### config.mk
export PLATFORM = ihp-sg13g2
export DESIGN_NAME = m10k_source_loader
export DESIGN_NICKNAME = d
export VERILOG_FILES = /design/src/rtl/m10k_source_loader.sv
export SDC_FILE = /design/constraint.sdc
export NUM_CORES = 1
export LEC_CHECK = 0
export ABC_AREA = 1
export BUFFER_PORTS_ARGS = -buffer_cell sg13g2_buf_2
export CAP_MARGIN = 20
export CELL_PAD_IN_SITES_DETAIL_PLACEMENT = 1
export CELL_PAD_IN_SITES_GLOBAL_PLACEMENT = 1
export CORE_ASPECT_RATIO = 1.5
export CORE_MARGIN = 20
export CORE_UTILIZATION = 42
export CTS_CLUSTER_DIAMETER = 60
export DETAILED_ROUTE_END_ITERATION = 10
export HOLD_SLACK_MARGIN = 0.06
export PLACE_DENSITY_LB_ADDON = 0.12
export SLEW_MARGIN = 20
export SYNTH_ARGS = -nofsm -noshare
export SYNTH_HDL_FRONTEND = slang
export SYNTH_SLANG_ARGS = --single-unit
### constraint.sdc
create_clock -name clk -period 1.9 [get_ports clk]
set_input_delay 0.475 -clock clk [delete_from_list [all_inputs] [get_ports clk]]
set_output_delay 0.475 -clock clk [all_outputs]
set_load 0.02 [all_outputs]
### src/rtl/m10k_source_loader.sv
// Streams one frame of upstream samples into the source M10K, then holds START
// until the compute stage reports the frame consumed.
module m10k_source_loader #(
  parameter int unsigned DATA_W = 8,
  parameter int unsigned ADDR_W = 8
) (
  input  logic              clk,
  input  logic              reset,
  input  logic              load_go,
  input  logic [ADDR_W:0]   frame_len,
  input  logic [DATA_W-1:0] in_data,
  input  logic              in_valid,
  output logic              in_ready,
  output logic [DATA_W-1:0] M10K_write_data_source,
  output logic [ADDR_W-1:0] M10K_write_address_source,
  output logic              M10K_write_source,
  output logic              START,
  input  logic              compute_done,
  output logic [ADDR_W:0]   loaded_count,
  output logic              busy
);

  localparam int unsigned CNT_W = ADDR_W + 1;
  localparam int unsigned DEPTH = 1 << ADDR_W;

  typedef enum logic [1:0] {S_IDLE, S_LOAD, S_FLUSH, S_RUN} state_t;

  state_t              r_state;
  state_t              w_state_nxt;
  logic [CNT_W-1:0]    r_len;
  logic [CNT_W-1:0]    r_count;
  logic [CNT_W-1:0]    w_count_inc;
  logic [CNT_W-1:0]    w_len_clamped;
  logic                w_go_ok;
  logic                w_accept;
  logic                r_wr_en;
  logic [ADDR_W-1:0]   r_wr_addr;
  logic [DATA_W-1:0]   r_wr_data;
  logic                r_start;
  logic                r_busy;

  assign w_count_inc   = r_count + CNT_W'(1);
  assign w_len_clamped = (frame_len > CNT_W'(DEPTH)) ? CNT_W'(DEPTH) : frame_len;
  assign w_go_ok       = (r_state == S_IDLE) && load_go && (frame_len != '0);
  assign w_accept      = (r_state == S_LOAD) && in_valid;

  // Next-state decode; requests outside their owning state fall through untouched.
  always_comb begin
    w_state_nxt = r_state;
    case (r_state)
      S_IDLE:  if (w_go_ok) w_state_nxt = S_LOAD;
      S_LOAD:  if (w_accept && (w_count_inc == r_len)) w_state_nxt = S_FLUSH;
      S_FLUSH: w_state_nxt = S_RUN;
      S_RUN:   if (compute_done) w_state_nxt = S_IDLE;
      default: w_state_nxt = S_IDLE;
    endcase
  end

  always_ff @(posedge clk) begin
    if (reset) r_state <= S_IDLE;
    else       r_state <= w_state_nxt;
  end

  // Write port trails the accepting edge by one cycle; address/data hold between beats.
  always_ff @(posedge clk) begin
    if (reset) begin
      r_len     <= '0;
      r_count   <= '0;
      r_wr_en   <= 1'b0;
      r_wr_addr <= '0;
      r_wr_data <= '0;
      r_start   <= 1'b0;
      r_busy    <= 1'b0;
    end else begin
      r_wr_en <= w_accept;
      r_start <= (w_state_nxt == S_RUN);
      r_busy  <= (w_state_nxt != S_IDLE);
      if (w_go_ok) begin
        r_len     <= w_len_clamped;
        r_count   <= '0;
        r_wr_addr <= '0;
      end
      if (w_accept) begin
        r_wr_addr <= r_count[ADDR_W-1:0];
        r_wr_data <= in_data;
        r_count   <= w_count_inc;
      end
    end
  end

  assign in_ready                  = (r_state == S_LOAD);
  assign M10K_write_source         = r_wr_en;
  assign M10K_write_address_source = r_wr_addr;
  assign M10K_write_data_source    = r_wr_data;
  assign START                     = r_start;
  assign busy                      = r_busy;
  assign loaded_count              = r_count;

endmodule

### ihp-sg13g2_excerpts/config.mk
# From ihp-sg13g2/config.mk (excerpt)
# The design's config.mk overrides what is set with ?=.
export DONT_USE_CELLS += \
sg13g2_lgcp_1 \
sg13g2_sighold \
sg13g2_slgcp_1 \
sg13g2_dfrbp_2
export MIN_ROUTING_LAYER    ?= Metal2
export MAX_ROUTING_LAYER    ?= Metal5
### ihp-sg13g2_excerpts/tech.lef
# From ihp-sg13g2/lef/sg13g2_tech.lef (excerpt)
LAYER Metal2
  TYPE ROUTING ;
  DIRECTION VERTICAL ;
  PITCH 0.48 ;
  WIDTH 0.20 ;
END Metal2
LAYER Metal3
  TYPE ROUTING ;
  DIRECTION HORIZONTAL ;
  PITCH 0.42 ;
  WIDTH 0.20 ;
END Metal3
LAYER Metal4
  TYPE ROUTING ;
  DIRECTION VERTICAL ;
  PITCH 0.48 ;
  WIDTH 0.20 ;
END Metal4
LAYER Metal5
  TYPE ROUTING ;
  DIRECTION HORIZONTAL ;
  PITCH 0.42 ;
  WIDTH 0.20 ;
END Metal5
# From ihp-sg13g2/lef/sg13g2_stdcell.lef (excerpt)
SITE CoreSite
  CLASS CORE ;
  SIZE 0.48 BY 3.78 ;
END CoreSite
### ihp-sg13g2_excerpts/setRC.tcl
# From ihp-sg13g2/setRC.tcl (excerpt)
# kohm/um and pF/um, for estimates until the routed wires are extracted.
set_layer_rc -layer Metal2 -resistance 2.53519E-03 -capacitance 1.69121E-04
set_layer_rc -layer Metal3 -resistance 1.54329E-03 -capacitance 1.82832E-04
set_layer_rc -layer Metal4 -resistance 6.31424E-04 -capacitance 1.66454E-04
set_layer_rc -layer Metal5 -resistance 6.84051E-04 -capacitance 8.57431E-05
set_wire_rc -signal -resistance 2.07259E-03 -capacitance 1.73072E-04
set_wire_rc -clock -resistance 2.48603E-03 -capacitance 1.44812E-04
### ihp-sg13g2_excerpts/cells.lib
/* An excerpt, not the whole library; the values are those that the flow read. It holds, for a
   selection of cell families, the type with the most total area after synthesis of the first run.
   Some cells of the worst setup path after layout of the first run are included. Delay tables are
   given for some arcs of that path, cut to the rows and columns near its slews and loads. Of an
   arc's conditions, only those that set its delay on the path are kept. Other cells, attributes and
   tables are omitted. */
/* ihp-sg13g2/lib/sg13g2_stdcell_typ_1p20V_25C.lib */
library (sg13g2_stdcell_typ_1p20V_25C) {
  delay_model : table_lookup;
  capacitive_load_unit (1,pf);
  leakage_power_unit : "1pW";
  time_unit : "1ns";
  voltage_unit : "1V";
  nom_temperature : 25;
  nom_voltage : 1.2;
  operating_conditions (sg13g2_stdcell_typ_1p20V_25C) {
    process : 1;
    temperature : 25;
    voltage : 1.2;
  }
  lu_table_template (TIMING_DELAY_7x7ds1) {
    variable_1 : input_net_transition;
    variable_2 : total_output_net_capacitance;
  }
  cell (sg13g2_dfrbpq_1) {
    area : 48.9888;
    cell_leakage_power : 510.516;
    pin (Q) {
      direction : "output";
      function : "IQ";
      max_capacitance : 0.3;
      timing () {
        related_pin : "CLK";
        timing_sense : non_unate;
        timing_type : rising_edge;
        cell_rise (TIMING_DELAY_7x7ds1) {
          index_1 ("0.0186, 0.0966, 0.174");
          index_2 ("0.039, 0.0648, 0.108");
          values ( \
            "0.264872, 0.336742, 0.456284", \
            "0.303134, 0.374646, 0.494267", \
            "0.328671, 0.400172, 0.519756" \
          );
        }
      }
    }
    pin (CLK) {
      direction : "input";
      capacitance : 0.00276968;
    }
    pin (D) {
      direction : "input";
      capacitance : 0.00141962;
    }
    pin (RESET_B) {
      direction : "input";
      capacitance : 0.00508666;
    }
    ff (IQ,IQN) {
      clear : "RESET_B'";
      clocked_on : "CLK";
      next_state : "D";
    }
  }
  cell (sg13g2_inv_1) {
    area : 5.4432;
    cell_leakage_power : 63.0032;
    pin (Y) {
      direction : "output";
      function : "!(A)";
      max_capacitance : 0.3;
    }
    pin (A) {
      direction : "input";
      capacitance : 0.00286745;
    }
  }
  cell (sg13g2_nand2_2) {
    area : 10.8864;
    pin (Y) {
      direction : "output";
      function : "!(A*B)";
      max_capacitance : 0.6;
      timing () {
        related_pin : "B";
        timing_sense : negative_unate;
        timing_type : combinational;
        cell_fall (TIMING_DELAY_7x7ds1) {
          index_1 ("0.174, 0.3294");
          index_2 ("0.001, 0.0468, 0.078");
          values ( \
            "0.0707263, 0.201703, 0.271956", \
            "0.0874377, 0.253501, 0.332187" \
          );
        }
      }
    }
    pin (A) {
      direction : "input";
      capacitance : 0.00559162;
    }
    pin (B) {
      direction : "input";
      capacitance : 0.00571313;
    }
  }
  cell (sg13g2_nor2_1) {
    area : 7.2576;
    cell_leakage_power : 82.9235;
    pin (Y) {
      direction : "output";
      function : "!(A+B)";
      max_capacitance : 0.3;
    }
    pin (A) {
      direction : "input";
      capacitance : 0.00304068;
    }
    pin (B) {
      direction : "input";
      capacitance : 0.00291906;
    }
  }
  cell (sg13g2_nor3_1) {
    area : 9.072;
    pin (Y) {
      direction : "output";
      function : "!(A+B+C)";
      max_capacitance : 0.3;
      timing () {
        related_pin : "C";
        timing_sense : negative_unate;
        timing_type : combinational;
        cell_fall (TIMING_DELAY_7x7ds1) {
          index_1 ("0.0186, 0.0966");
          index_2 ("0.001, 0.0234");
          values ( \
            "0.0238641, 0.073307", \
            "0.0474234, 0.119443" \
          );
        }
      }
    }
    pin (A) {
      direction : "input";
      capacitance : 0.00301098;
    }
    pin (B) {
      direction : "input";
      capacitance : 0.00302226;
    }
    pin (C) {
      direction : "input";
      capacitance : 0.00289876;
    }
  }
  cell (sg13g2_xnor2_1) {
    area : 14.5152;
    pin (Y) {
      direction : "output";
      function : "!(A^B)";
      max_capacitance : 0.3;
      timing () {
        related_pin : "B";
        timing_sense : positive_unate;
        timing_type : combinational;
        when : "A";
        cell_fall (TIMING_DELAY_7x7ds1) {
          index_1 ("0.0186, 0.0966");
          index_2 ("0.001, 0.0234, 0.039");
          values ( \
            "0.0719399, 0.16319, 0.226812", \
            "0.103958, 0.197621, 0.261463" \
          );
        }
      }
    }
    pin (A) {
      direction : "input";
      capacitance : 0.00562179;
    }
    pin (B) {
      direction : "input";
      capacitance : 0.00508831;
    }
  }
}
After elaboration in Yosys (flattened, before gate mapping):

Index checks and enable logic that the tools add are counted.

* bits in registers: 39
* latch bits: 0
* RAM bits: 0
* bits in read-only memories: 0
* bits of input ports: 22
* output and inout bits: 29
* memories kept: 0

* add/subtract/negate cells: 1
* $mul: 0
* divide/modulo/power cells: 0
* order comparisons: 1
* equality and inequality tests: 5
* shifts and indexed selects: 0
* mux-type cells: 9
* bitwise operators: 0
* reduce and logical (&&, ||, !) cells: 8

Operator list (number)
* $mux W9: 3
* $mux W8: 2
* $add A9 B1 Y9 const B: 1
* $eq A9 B9 Y1: 1
* $gt A9 B9 Y1 const B: 1
* $reduce_bool A9 Y1: 1
* $pmux W2 S4: 1
* $eq A2 B2 Y1 const B: 3
* $mux W2: 3
* $logic_and A1 B1 Y1: 4
* $reduce_bool A2 Y1: 2
* $eq A2 B1 Y1 const B: 1
* $logic_not A2 Y1: 1

Longest topological paths before layout:

Gate-level depths: netlist of the first run.

* word-level depth: 6
* mapped depth: 15

Least setup slack after synthesis of the first run:

Ideal clock, no wire load.

* kind: input to register
* start point: in frame_len[4]
* end point: reg r_wr_addr[1] (netlist: M10K_write_address_source[1])
* data arrival time: 1350 ps
* data required time: 1777 ps
* slack: 427 ps
* cell stages on the path: 8
* buffers on the path: 1
* cell sequence: inv_2 -> nand4_1 -> nor4_2 -> a21oi_2 -> nor2_2 -> buf_8 -> a22oi_1 -> nor2_1

* longest elaborated chain between the ends: 3

Ends and longest elaborated chain
* start, declared: RTL line 10 `input logic [ADDR_W:0] frame_len,`
* $reduce_bool A9 Y1: RTL line 44 `assign w_go_ok = (r_state == S_IDLE) && load_go && (frame_len != '0);`
* $logic_and A1 B1 Y1: RTL line 44
* $reduce_bool A2 Y1 (no source line)
* end signal, assigned: RTL line 84 `r_wr_addr <= r_count[ADDR_W-1:0];`
* end, declared: RTL line 37 `logic [ADDR_W-1:0] r_wr_addr;`

No other way between the ends.
A chain may end at the register's enable or synchronous reset.

Worst setup path in the final report of the first run:

* start point: reg r_count[1] (netlist: loaded_count[1])
* end point: reg r_busy (netlist: busy)

* longest elaborated chain between the ends: 6

Ends and longest elaborated chain
* start, declared: RTL line 31 `logic [CNT_W-1:0] r_count;`
* start signal, assigned: RTL line 86 `r_count <= w_count_inc;`
* $add A9 B1 Y9: RTL line 42 `assign w_count_inc = r_count + CNT_W'(1);`
* $eq A9 B9 Y1: RTL line 52 `S_LOAD: if (w_accept && (w_count_inc == r_len)) w_state_nxt = S_FLUSH;`
* $logic_and A1 B1 Y1: RTL line 52
* $mux W2: RTL line 52
* $pmux W2 S4: RTL line 50 `case (r_state)`
* $reduce_bool A2 Y1: RTL line 77 `r_busy <= (w_state_nxt != S_IDLE);`
* end signal, assigned: RTL line 77
* end, declared: RTL line 40 `logic r_busy;`

No other way between the ends.

Use of the excerpt's cells after synthesis of the first run:

Instances and area
* dfrbpq_1: number 39, area 1910.6 sq um
* inv_1: number 37, area 201.4 sq um
* nor2_1: number 26, area 188.7 sq um
* xnor2_1: number 5, area 72.6 sq um
* nand2_2: number 4, area 43.5 sq um
* nor3_1: number 1, area 9.1 sq um
* types not in the excerpt (22): number 122, area 1173.3 sq um
* total: number 234, area 3599.2 sq um

Cell delays on the worst setup path of the routed design of the first run:

With extracted wires. A load is pins plus wire; the timer also models wire resistance, so a delay can differ from the table's value at that load.

* kind: register to register
* launch clock arrival: 0.2234 ns

Arcs
* dfrbpq_1: arc CLK -> Q, edge in and out rise -> rise, wire delay to the input 0.0000 ns, input transition 0.0394 ns, fanout 8, load 0.0427 pF, cell delay 0.2851 ns
* nand2_2: arc B -> Y, edge in and out rise -> fall, wire delay to the input 0.0004 ns, input transition 0.1778 ns, fanout 3, load 0.0151 pF, cell delay 0.1118 ns
* nor3_2: arc C -> Y, edge in and out fall -> rise, wire delay to the input 0.0001 ns, input transition 0.0777 ns, fanout 3, load 0.0184 pF, cell delay 0.1441 ns
* nand3_1: arc A -> Y, edge in and out rise -> fall, wire delay to the input 0.0005 ns, input transition 0.1501 ns, fanout 3, load 0.0149 pF, cell delay 0.1804 ns
* nand2b_1: arc B -> Y, edge in and out fall -> rise, wire delay to the input 0.0001 ns, input transition 0.1578 ns, fanout 1, load 0.0039 pF, cell delay 0.0758 ns
* nand2_1: arc A -> Y, edge in and out rise -> fall, wire delay to the input 0.0000 ns, input transition 0.0559 ns, fanout 2, load 0.0100 pF, cell delay 0.0823 ns
* xnor2_1: arc B -> Y, edge in and out fall -> fall, wire delay to the input 0.0001 ns, input transition 0.0716 ns, fanout 1, load 0.0040 pF, cell delay 0.1063 ns
* nor2_1: arc A -> Y, edge in and out fall -> rise, wire delay to the input 0.0000 ns, input transition 0.0476 ns, fanout 2, load 0.0088 pF, cell delay 0.0970 ns
* nand2_1: arc A -> Y, edge in and out rise -> fall, wire delay to the input 0.0001 ns, input transition 0.0894 ns, fanout 1, load 0.0038 pF, cell delay 0.0646 ns
* nor2b_1: arc A -> Y, edge in and out fall -> rise, wire delay to the input 0.0000 ns, input transition 0.0457 ns, fanout 1, load 0.0048 pF, cell delay 0.0666 ns
* nor3_1: arc C -> Y, edge in and out rise -> fall, wire delay to the input 0.0000 ns, input transition 0.0610 ns, fanout 1, load 0.0043 pF, cell delay 0.0457 ns
* nor2_1: arc B -> Y, edge in and out fall -> rise, wire delay to the input 0.0000 ns, input transition 0.0498 ns, fanout 1, load 0.0053 pF, cell delay 0.0707 ns

* data arrival time: 1.5551 ns
* data required time: 1.9976 ns
* slack: 0.4425 ns

==> results of run 1 <==
==> state kept, by name (all words and copies together) (netlist names) <==
| name | count |
|---|---|
| loaded_count | 9 |
| r_len | 9 |
| M10K_write_address_source | 8 |
| M10K_write_data_source | 8 |
| r_state | 2 |
| M10K_write_source | 1 |
| START | 1 |
| busy | 1 |
==> per-layer routing <==
metal   global-route usage (%)  up-vias
Metal3                    7.86        9
Metal2                    18.1      737
Metal4                       0        0
Metal1                       -      967
Metal5                       0        -
==> synth_stat cells <==
library cell / n / share of area [%]
nor2b_1: 1 / 0.25
nand4_1: 3 / 0.91
a21oi_1: 16 / 4.0
nand2b_1: 6 / 1.5
nand2_1: 25 / 5.0
buf_1: 5 / 1.0
o21ai_1: 15 / 3.8
a221oi_1: 4 / 1.6
nand2_2: 4 / 1.2
nand3_1: 15 / 3.8
nor2_1: 26 / 5.2
dfrbpq_1: 39 / 53
or2_1: 1 / 0.25
nor3_2: 1 / 0.45
nor3_1: 1 / 0.25
inv_2: 3 / 0.60
inv_4: 1 / 0.30
buf_8: 2 / 1.3
tiehi: 1 / 0.20
inv_1: 37 / 5.6
buf_4: 1 / 0.40
buf_2: 1 / 0.25
xnor2_1: 5 / 2.0
a21oi_2: 2 / 0.81
nor2_2: 1 / 0.30
nor4_2: 1 / 0.60
a22oi_1: 16 / 4.8
nor2b_2: 1 / 0.35
==> area by class of cell <==
type / instances / area (µm²) / share of cell area (%)
Clock buffer: 9 / 131 / 2.93
Clock inverter: 1 / 5.44 / 0.122
Inverter: 41 / 234 / 5.26
Multi-Input combinational cell: 144 / 1340 / 30.1
Sequential cell: 39 / 1910 / 42.9
Tie cell: 39 / 283 / 6.36
Timing Repair Buffer: 63 / 548 / 12.3
==> critical path, delay by kind of cell (launching register included) <==
family	cells	cell delay, ps
flops	1	290
xor+xnor	1	110
simple gates	10	940
==> cells by family after synthesis <==
kind of cell / after synthesis / share of synthesized area [%]
xor gates and xnor gates: 5 / 2.02
and+or+nand+nor: 86 / 20.2
AOI/OAI and AO/OA: 53 / 15.1
other: 1 / 0.202
DFF: 39 / 53.1
buffers and inverters: 50 / 9.48
==> through the flow <==
stage / utilization, % / instance area, µm² / hold WS (ps) / power (mW)
after floorplan: - / 3880 / 285 / 1.27
after global placement: 52.3 / 4320 / 276 / 1.32
after detailed placement: 52.3 / 4320 / 281 / 1.32
after CTS: 53.9 / 4450 / 293 / 1.68
after global routing: 53.9 / 4450 / 309 / 1.73
final: 53.9 / 4450 / 289 / 1.67
==> worst paths after layout <==
path                                   from                   endpoint  slack, ps  cells after the start
setup / recovery            loaded_count[1]                       busy        440                     11
hold / removal    M10K_write_data_source[1]  M10K_write_data_source[1]        290                      2
setup reg to reg            loaded_count[1]                       busy        440                     11
hold reg to reg   M10K_write_data_source[1]  M10K_write_data_source[1]        290                      2
==> power breakdown <==
part / total [mW] / internal (mW) / switching [mW]
Clock: 0.358 / 0.175 / 0.183
Sequential: 1.16 / 1.15 / 0.0129
Combinational: 0.144 / 0.0497 / 0.0945
==> results by group, run 1 <==
Logic synthesis
  • Cells after Synth: 234
  • Mapped Avg Cell Area: 15.4 µm²
  • Post-synthesis sequential area ratio: 53.1%
  • Unique masters post-synth: 28
  • Flops & latches, synth: 39
  • Synth warn: 1
  • Synth Cell Area: 3600 µm²

Global routing
  • First-pass GRT wire length: 11.7 mm
  • Largest net degree at the start of global routing: 9
  • GRT overflow: 0
  • Number of global-route vias before repair: 1828
  • Total track usage: 6.12%
  • Initial antenna violation count: 0

Final layout
  • Area grow syn2layout: 23.7%
  • Most common cell after layout, fill and taps aside: buf_2
  • Share of cells above drive strength 1: 21.7%
  • Commonest non-fill, non-tap cells in the layout: 50 x buf_2, 39 x dfrbpq_1, 39 x tiehi, 38 x inv_1, 26 x nor2_1
  • Post-route insts no fill: 336
  • Fill count: 607
  • Diodes inserted: 0
  • Final #Nets: 359

Power
  • Peak supply drop: 2.88 mV
  • Power per Cell Area: 374 nW/µm²
  • Leakage: 222 nW

Timing
  • Setup ws final: ~440 ps
  • Pins Over Slew Limit: 0
  • Fin crit share: 76.7%
  • Worst Max-Slew Pin Slew: 233 ps
  • Setup TNS: 0 ps
  • Time the worst path needs with I/O delays and setup: about 1500 ps
  • Slew margin rel.: 90.7%
  • Worst Skew: 5.84 ps
  • Fmax: 686 MHz
  • RSZ-0062 raised after global routing: no
  • Final setup viols: 0
  • Final Hold Viols: 0
  • Max-fanout violation count: 0

Place
  • Placed Cells: between 300 and 400
  • HPWL Detailed: ~6.1 mm
  • RePlAce Congestion: 0.519
  • Port Buffers: 50
  • Dpl ws: 246 ps

Floorplanning
  • Initial Util: 43.6%
  • Taps Inserted: 0
  • IO Count: 51
  • Die width: roughly 120 µm
  • Die area: around 18000 µm²
  • Die Y: about 150 µm
  • Core area: 8260 µm²
  • Cell Rows: 29

Clocking
  • CTS sink count: 39
  • H-tree depth: 3
  • Worst-Skew Late Latency: between 200 and 250 ps
  • Post-CTS Resized: 0
  • CTS tree: done
  • Post-CTS setup buffer count: 0
  • Clk buf depth: 2
  • # hold bufs at CTS: 0
  • Num CTS Buffers: 9
  • CTS root buf: buf_4
  • Clock-pin slew on the worst setup and hold paths: 40 ps

Route
  • Via density: just over 5
  • DR DRC count: 0
  • DRT Metal2 WL: 4.53 mm
  • Detail Route Metal3 WL: 2.74 mm
  • DRT antenna net count: 0
  • DRT iter0 DRCs: 94
  • Top layer in use: Metal4
  • Detailed Route WL: ~7.3 mm
  • First-pass DRT Iterations: 4
  • Metal4 routed WL: 66 µm
  • WL/cell: 21.8 µm
  • Vias post-DR: 1713

Outcome
  • Status: complete, no violations

Worst setup path
  • CP peak stage delay: 290 ps
  • Data arrival, critical path: around 1600 ps
  • CP startpoint kind: flip-flop
  • Worst EP required: approximately 2000 ps
  • Critical path cell sequence: nand2_2, nor3_2, nand3_1, nand2b_1, nand2_1, xnor2_1, nor2_1, nand2_1, nor2b_1, nor3_1, nor2_1
  • Critical path peak fanout: 8
  • Crit path kind: reg -> reg
  • Slowest cell on crit path: dfrbpq_1
  • Crit path capture type: flip-flop

Min path
  • Worst min-delay path class: reg -> reg

Job
  • Max_cap viols: 0
Power figures use the tool's default switching activity.
==> inputs of run 2 (changes only) <==
--- a/config.mk
+++ b/config.mk
@@ -12,7 +12,7 @@
 export CELL_PAD_IN_SITES_GLOBAL_PLACEMENT = 1
 export CORE_ASPECT_RATIO = 1.5
 export CORE_MARGIN = 20
-export CORE_UTILIZATION = 42
+export CORE_UTILIZATION = 38
 export CTS_CLUSTER_DIAMETER = 60
 export DETAILED_ROUTE_END_ITERATION = 10
 export HOLD_SLACK_MARGIN = 0.06
==> constraint.sdc (replaced) <==
create_clock -name clk -period 1.3 [get_ports clk]
set_input_delay 0.325 -clock clk [delete_from_list [all_inputs] [get_ports clk]]
set_output_delay 0.325 -clock clk [all_outputs]
set_load 0.02 [all_outputs]
==> results by group, run 2 (synthesis results as in run 1) <==
Worst setup path
  • Critical Path Most Common Cell: nand3_1
  • CP startpoint kind: flip-flop
  • Worst EP required: approximately 1400 ps
  • Critical path's top delay family: simple AND/OR/NAND/NOR gates
  • Crit path kind: reg -> reg
  • Data arrival, critical path: 1470 ps
  • Slowest cell on crit path: dfrbpq_2
  • CP peak stage delay: approximately 200 ps
  • Critical path cell sequence: inv_1, nor3_2, nand3_1, nor2b_2, nand2_2, nand2_2, nand3_1, nand2_1, nand3_1, buf_1, a21oi_1
  • Critical path peak fanout: 3
  • Crit path capture type: flip-flop
  • Buf/Inv on CP: 2

Timing
  • Setup ws final: -55.2 ps
  • Fmax: 738 MHz
  • Pins Over Slew Limit: 0
  • Final setup viols: 3
  • Worst Max-Slew Pin Slew: ~250 ps
  • Final Hold Viols: 0
  • Max-fanout violation count: 0
  • Time the worst path needs with I/O delays and setup: 1360 ps
  • Hold WS: 231 ps
  • Slew margin rel.: 90.0%
  • Setup TNS: -131 ps
  • Fin crit share: 104%
  • Worst Skew: 6.37 ps
  • RSZ-0062 raised after global routing: yes

Power
  • Switch share: 18.2%
  • Sw Pwr: roughly 0.45 mW
  • Leakage: ~240 nW
  • Peak supply drop: 5.48 mV
  • Seq pwr share: roughly two thirds
  • Combinational share of power: 9.4%
  • Power per Cell Area: 514 nW/µm²
  • Internal power: 2.02 mW
  • Clock share of power: 22.0%

Place
  • DP Area: between 4000 and 5000 µm²
  • HPWL Detailed: 6.63 mm
  • Port Buffers: 50
  • Placed Cells: 360
  • RePlAce Congestion: a little under 0.5

Clocking
  • Num CTS Buffers: 9
  • CTS root buf: buf_4
  • H-tree depth: 3
  • Clock-pin slew on the worst setup and hold paths: 40 ps
  • Worst-Skew Late Latency: between 200 and 250 ps
  • Clk buf depth: 2
  • CTS sink count: 39
  • CTS tree: done

Final layout
  • Design area: 4820 µm²
  • Share of cells above drive strength 1: about 25%
  • Final #Nets: 401
  • Post-route insts no fill: 378
  • Area grow syn2layout: 33.8%
  • Final core occ: between 50% and 60%
  • Commonest non-fill, non-tap cells in the layout: 60 x buf_2, 45 x buf_1, 39 x tiehi, 37 x inv_1, 35 x dfrbpq_1
  • Diodes inserted: 0
  • Most common cell after layout, fill and taps aside: buf_2

Global routing
  • Largest net degree at the start of global routing: 9
  • Number of global-route vias before repair: 1998
  • Initial antenna violation count: 0
  • GRT overflow: 0
  • First-pass GRT wire length: between 10 and 15 mm
  • Total track usage: around 6.3%

Min path
  • Worst min-delay path class: in -> reg

Floorplanning
  • Core area: around 9000 µm²
  • Taps Inserted: 0
  • Die Y: 159 µm
  • Initial Util: around 40%
  • Cell Rows: 30
  • IO Count: 51
  • Die area: 19000 µm²
  • Die width: between 100 and 150 µm

Outcome
  • Violated checks: setup timing
  • Status: complete, but fails checks

Route
  • DRT iter0 DRCs: approximately 120
  • DR DRC count: 0
  • Vias post-DR: 1910
  • First-pass DRT Iterations: 4
  • WL/cell: approximately 22 µm
  • Detailed Route WL: a little over 8 mm
  • DRT antenna net count: 0
  • Via density: 5.05

Job
  • Max_cap viols: 0
run 2: cell types whose count changed in the layout (fill, tap and decap cells not counted):
cell,delta
buf_1,+32
a21oi_1,-1
a21oi_2,+1
nand2_1,-3
dfrbpq_2,+4
buf_2,+10
nand2_2,+3
inv_8,+1
inv_1,-1
dfrbpq_1,-4
nor2_1,-1
nor2_2,+1
run 2: final timing paths:
check	start	to	slack [ps]	cells past startpoint
worst min register to register	M10K_write_data_source[0]	M10K_write_data_source[0]	290	2
worst max-delay path	loaded_count[2]	r_state[1]	-60	11
worst max register to register	loaded_count[2]	r_state[1]	-60	11
worst min-delay path	reset	loaded_count[1]	230	2
run 2: what timing repair did:
item,in CTS,in global routing
gates resized for setup,5,6
hold buffers,0,0
setup buffers,5,4
pin swaps,5,6
gates cloned,0,0
setup endpoints to repair,3,5
run 2: layer usage:
| metal | up-vias | GRT usage (%) | routed length (µm) |
|---|---|---|---|
| Metal2 | 839 | 17.8 | 4950 |
| Metal3 | 19 | 8.49 | 3200 |
| Metal5 | - | 0 | 0 |
| Metal4 | 0 | 0 | 97 |
| Metal1 | 1052 | - | - |
run 2: through the flow:
stage / power (mW) / worst slack [ps]
after floorplan: 1.85 / -17.9
after global placement: 1.94 / -45.0
after detailed placement: 1.95 / -77.3
after CTS: 2.49 / -56.9
after global routing: 2.57 / -230
final: 2.47 / -55.2
run 2: layout make-up:
type	count	area, µm²
repair buffers	105	871
fillers	674	4170
tie cells	39	283
flip-flops and latches	39	1920
multi-input cells	144	1360
clock inverters	1	5.44
inverters	41	247
clock buffers	9	131
run 2: power groups by stage:
stage	combinational [mW]	clock (mW)	sequential (mW)
floorplan	0.125	0	1.73
global placement	0.224	0	1.72
detailed placement	0.229	0	1.72
CTS	0.233	0.561	1.70
global route	0.263	0.606	1.70
finish	0.233	0.543	1.70
==> inputs of run 3 (changes only) <==
--- a/config.mk
+++ b/config.mk
@@ -12,7 +12,8 @@
 export CELL_PAD_IN_SITES_GLOBAL_PLACEMENT = 1
 export CORE_ASPECT_RATIO = 1.5
 export CORE_MARGIN = 20
-export CORE_UTILIZATION = 38
+export CORE_UTILIZATION = 39
+export CTS_BUF_LIST = sg13g2_buf_4 sg13g2_buf_8
 export CTS_CLUSTER_DIAMETER = 60
 export DETAILED_ROUTE_END_ITERATION = 10
 export HOLD_SLACK_MARGIN = 0.06
==> results by group, run 3 (synthesis results as in run 1) <==
Outcome
  • Status: complete, no violations

Power
  • Overall power: 2.47 mW
  • Internal power: 2.03 mW
  • Power per Cell Area: 513 nW/µm²
  • Switch share: 17.9%
  • Clock share of power: 21.4%
  • Peak supply drop: around 6.9 mV
  • Seq pwr share: 68.8%
  • Leakage: around 240 nW
  • Combinational share of power: 9.8%
  • Sw Pwr: 0.441 mW

Clocking
  • # hold bufs at CTS: 0
  • Worst-Skew Late Latency: 230 ps
  • Clock-pin slew on the worst setup and hold paths: 40 ps
  • Clk buf depth: 2
  • Num CTS Buffers: 9
  • CTS sink count: 39
  • CTS tree: done
  • H-tree depth: 3
  • CTS root buf: buf_4

Route
  • DRT antenna net count: 0
  • DR DRC count: 0
  • Via density: 5.06
  • DRT iter0 DRCs: 67
  • WL/cell: 22.4 µm
  • DRT Metal2 WL: approximately 5.2 mm
  • Detailed Route WL: 8.31 mm
  • Detail Route Metal3 WL: 2.97 mm
  • Metal4 routed WL: between 100 and 150 µm
  • Vias post-DR: 1878
  • First-pass DRT Iterations: 4

Floorplanning
  • Taps Inserted: 0
  • Core area: 8870 µm²
  • Initial Util: about two fifths
  • Cell Rows: 30
  • Die Y: 158 µm
  • Die width: 118 µm
  • IO Count: 51
  • Die area: 18700 µm²

Timing
  • Final Hold Viols: 0
  • Slew margin rel.: 92.6%
  • Worst Skew: 3.69 ps
  • RSZ-0062 raised after global routing: yes
  • Fmax: 783 MHz
  • Worst Max-Slew Pin Slew: 184 ps
  • Max-fanout violation count: 0
  • Final setup viols: 0
  • Pins Over Slew Limit: 0
  • Fin crit share: 98.2%
  • Time the worst path needs with I/O delays and setup: 1280 ps
  • Setup TNS: 0 ps

Worst setup path
  • CP startpoint kind: flip-flop
  • Critical path peak fanout: 5
  • Data arrival, critical path: 1380 ps
  • Worst EP required: 1410 ps
  • Crit path kind: reg -> reg
  • Crit path capture type: flip-flop

Place
  • Placed Cells: 353
  • HPWL Detailed: between 6 and 7 mm
  • RePlAce Congestion: 0.508
  • Port Buffers: 50

Final layout
  • Post-route insts no fill: 371
  • Most common cell after layout, fill and taps aside: buf_2
  • Final #Nets: 394
  • Commonest non-fill, non-tap cells in the layout: 59 x buf_2, 39 x tiehi, 38 x buf_1, 35 x dfrbpq_1, 35 x inv_1
  • Share of cells above drive strength 1: about 28%
  • Diodes inserted: 0
  • Area grow syn2layout: 33.8%

Global routing
  • GRT overflow: 0
  • Largest net degree at the start of global routing: 9
  • Number of global-route vias before repair: between 1500 and 2000
  • Total track usage: 6.37%
  • First-pass GRT wire length: roughly 13 mm
  • Initial antenna violation count: 0

Min path
  • Worst min-delay path class: in -> reg

Job
  • Max_cap viols: 0
## run 3: cell count changes in the layout (fill, tap and decap cells not counted)
| cell | delta |
|---|---|
| nand2_1 | -6 |
| nor3_2 | +1 |
| nand2_2 | +6 |
| inv_1 | -2 |
| nor3_1 | -1 |
| nor2b_1 | -1 |
| buf_2 | -1 |
| buf_8 | +1 |
| buf_1 | -7 |
| nor2b_2 | +1 |
| inv_2 | +2 |
## run 3: power groups by stage
stage	Combinational, mW	Clock (mW)	Sequential, mW
5_1_grt	0.269	0.588	1.70
2_1_floorplan	0.125	0	1.73
6_report	0.241	0.530	1.70
3_3_place_gp	0.226	0	1.72
3_5_place_dp	0.232	0	1.72
4_1_cts	0.238	0.550	1.70
## run 3: path summary, 6_finish.rpt
path	startpoint	end	slack (ps)	cells after the start
worst min register to register	M10K_write_data_source[5]	M10K_write_data_source[5]	290	2
worst max register to register	loaded_count[0]	r_state[0]	20	11
worst max-delay path	loaded_count[0]	r_state[0]	20	11
worst min-delay path	reset	loaded_count[8]	240	2
## run 3: through the flow
stage | hold slack [ps] | worst slack [ps] | area, µm² | util [%]
6_report | 235 | 23.0 | 4820 | 54.3
5_1_grt | 223 | -102 | 4820 | 54.3
4_1_cts | 235 | -13.2 | 4730 | 53.3
3_5_place_dp | 282 | -92.6 | 4550 | 51.3
3_3_place_gp | 276 | -103 | 4550 | 51.3
2_1_floorplan | 285 | -17.9 | 3890 | -
## run 3: repair_timing
action                                  in CTS  in global routing
setup buffers                                4                  7
pin swaps                                    6                 13
endpoints found under the hold margin        0                  0
resized for setup                            6                 18
endpoints found under the setup margin       3                  5
## run 3: layout make-up
class	instances	area [µm²]
flip-flops and latches	39	1920
multi-input cells	144	1390
repair buffers	98	835
inverters	41	250
fillers	654	4060
tie cells	39	283
clock buffers	9	131
clock inverters	1	5.44
## run 3: worst max-delay path, stage by stage (launching register included)
cell and delay [ps]:
dfrbpq_2 210, nand2_2 60, nor3_2 90, nand3_1 150, nor2b_2 120, nand2_2 100, nand2_2 50, nand3_1 70
nand2_1 70, nand3_1 110, nand2_1 60, a21oi_2 50
## run 3: metal layers
metal / share of wire (%) / vias up / global-route usage [%]
Metal5: 0 / - / 0
Metal4: 1.7 / 0 / 0
Metal3: 36 / 24 / 7.97
Metal2: 63 / 819 / 19.1
Metal1: - / 1035 / -
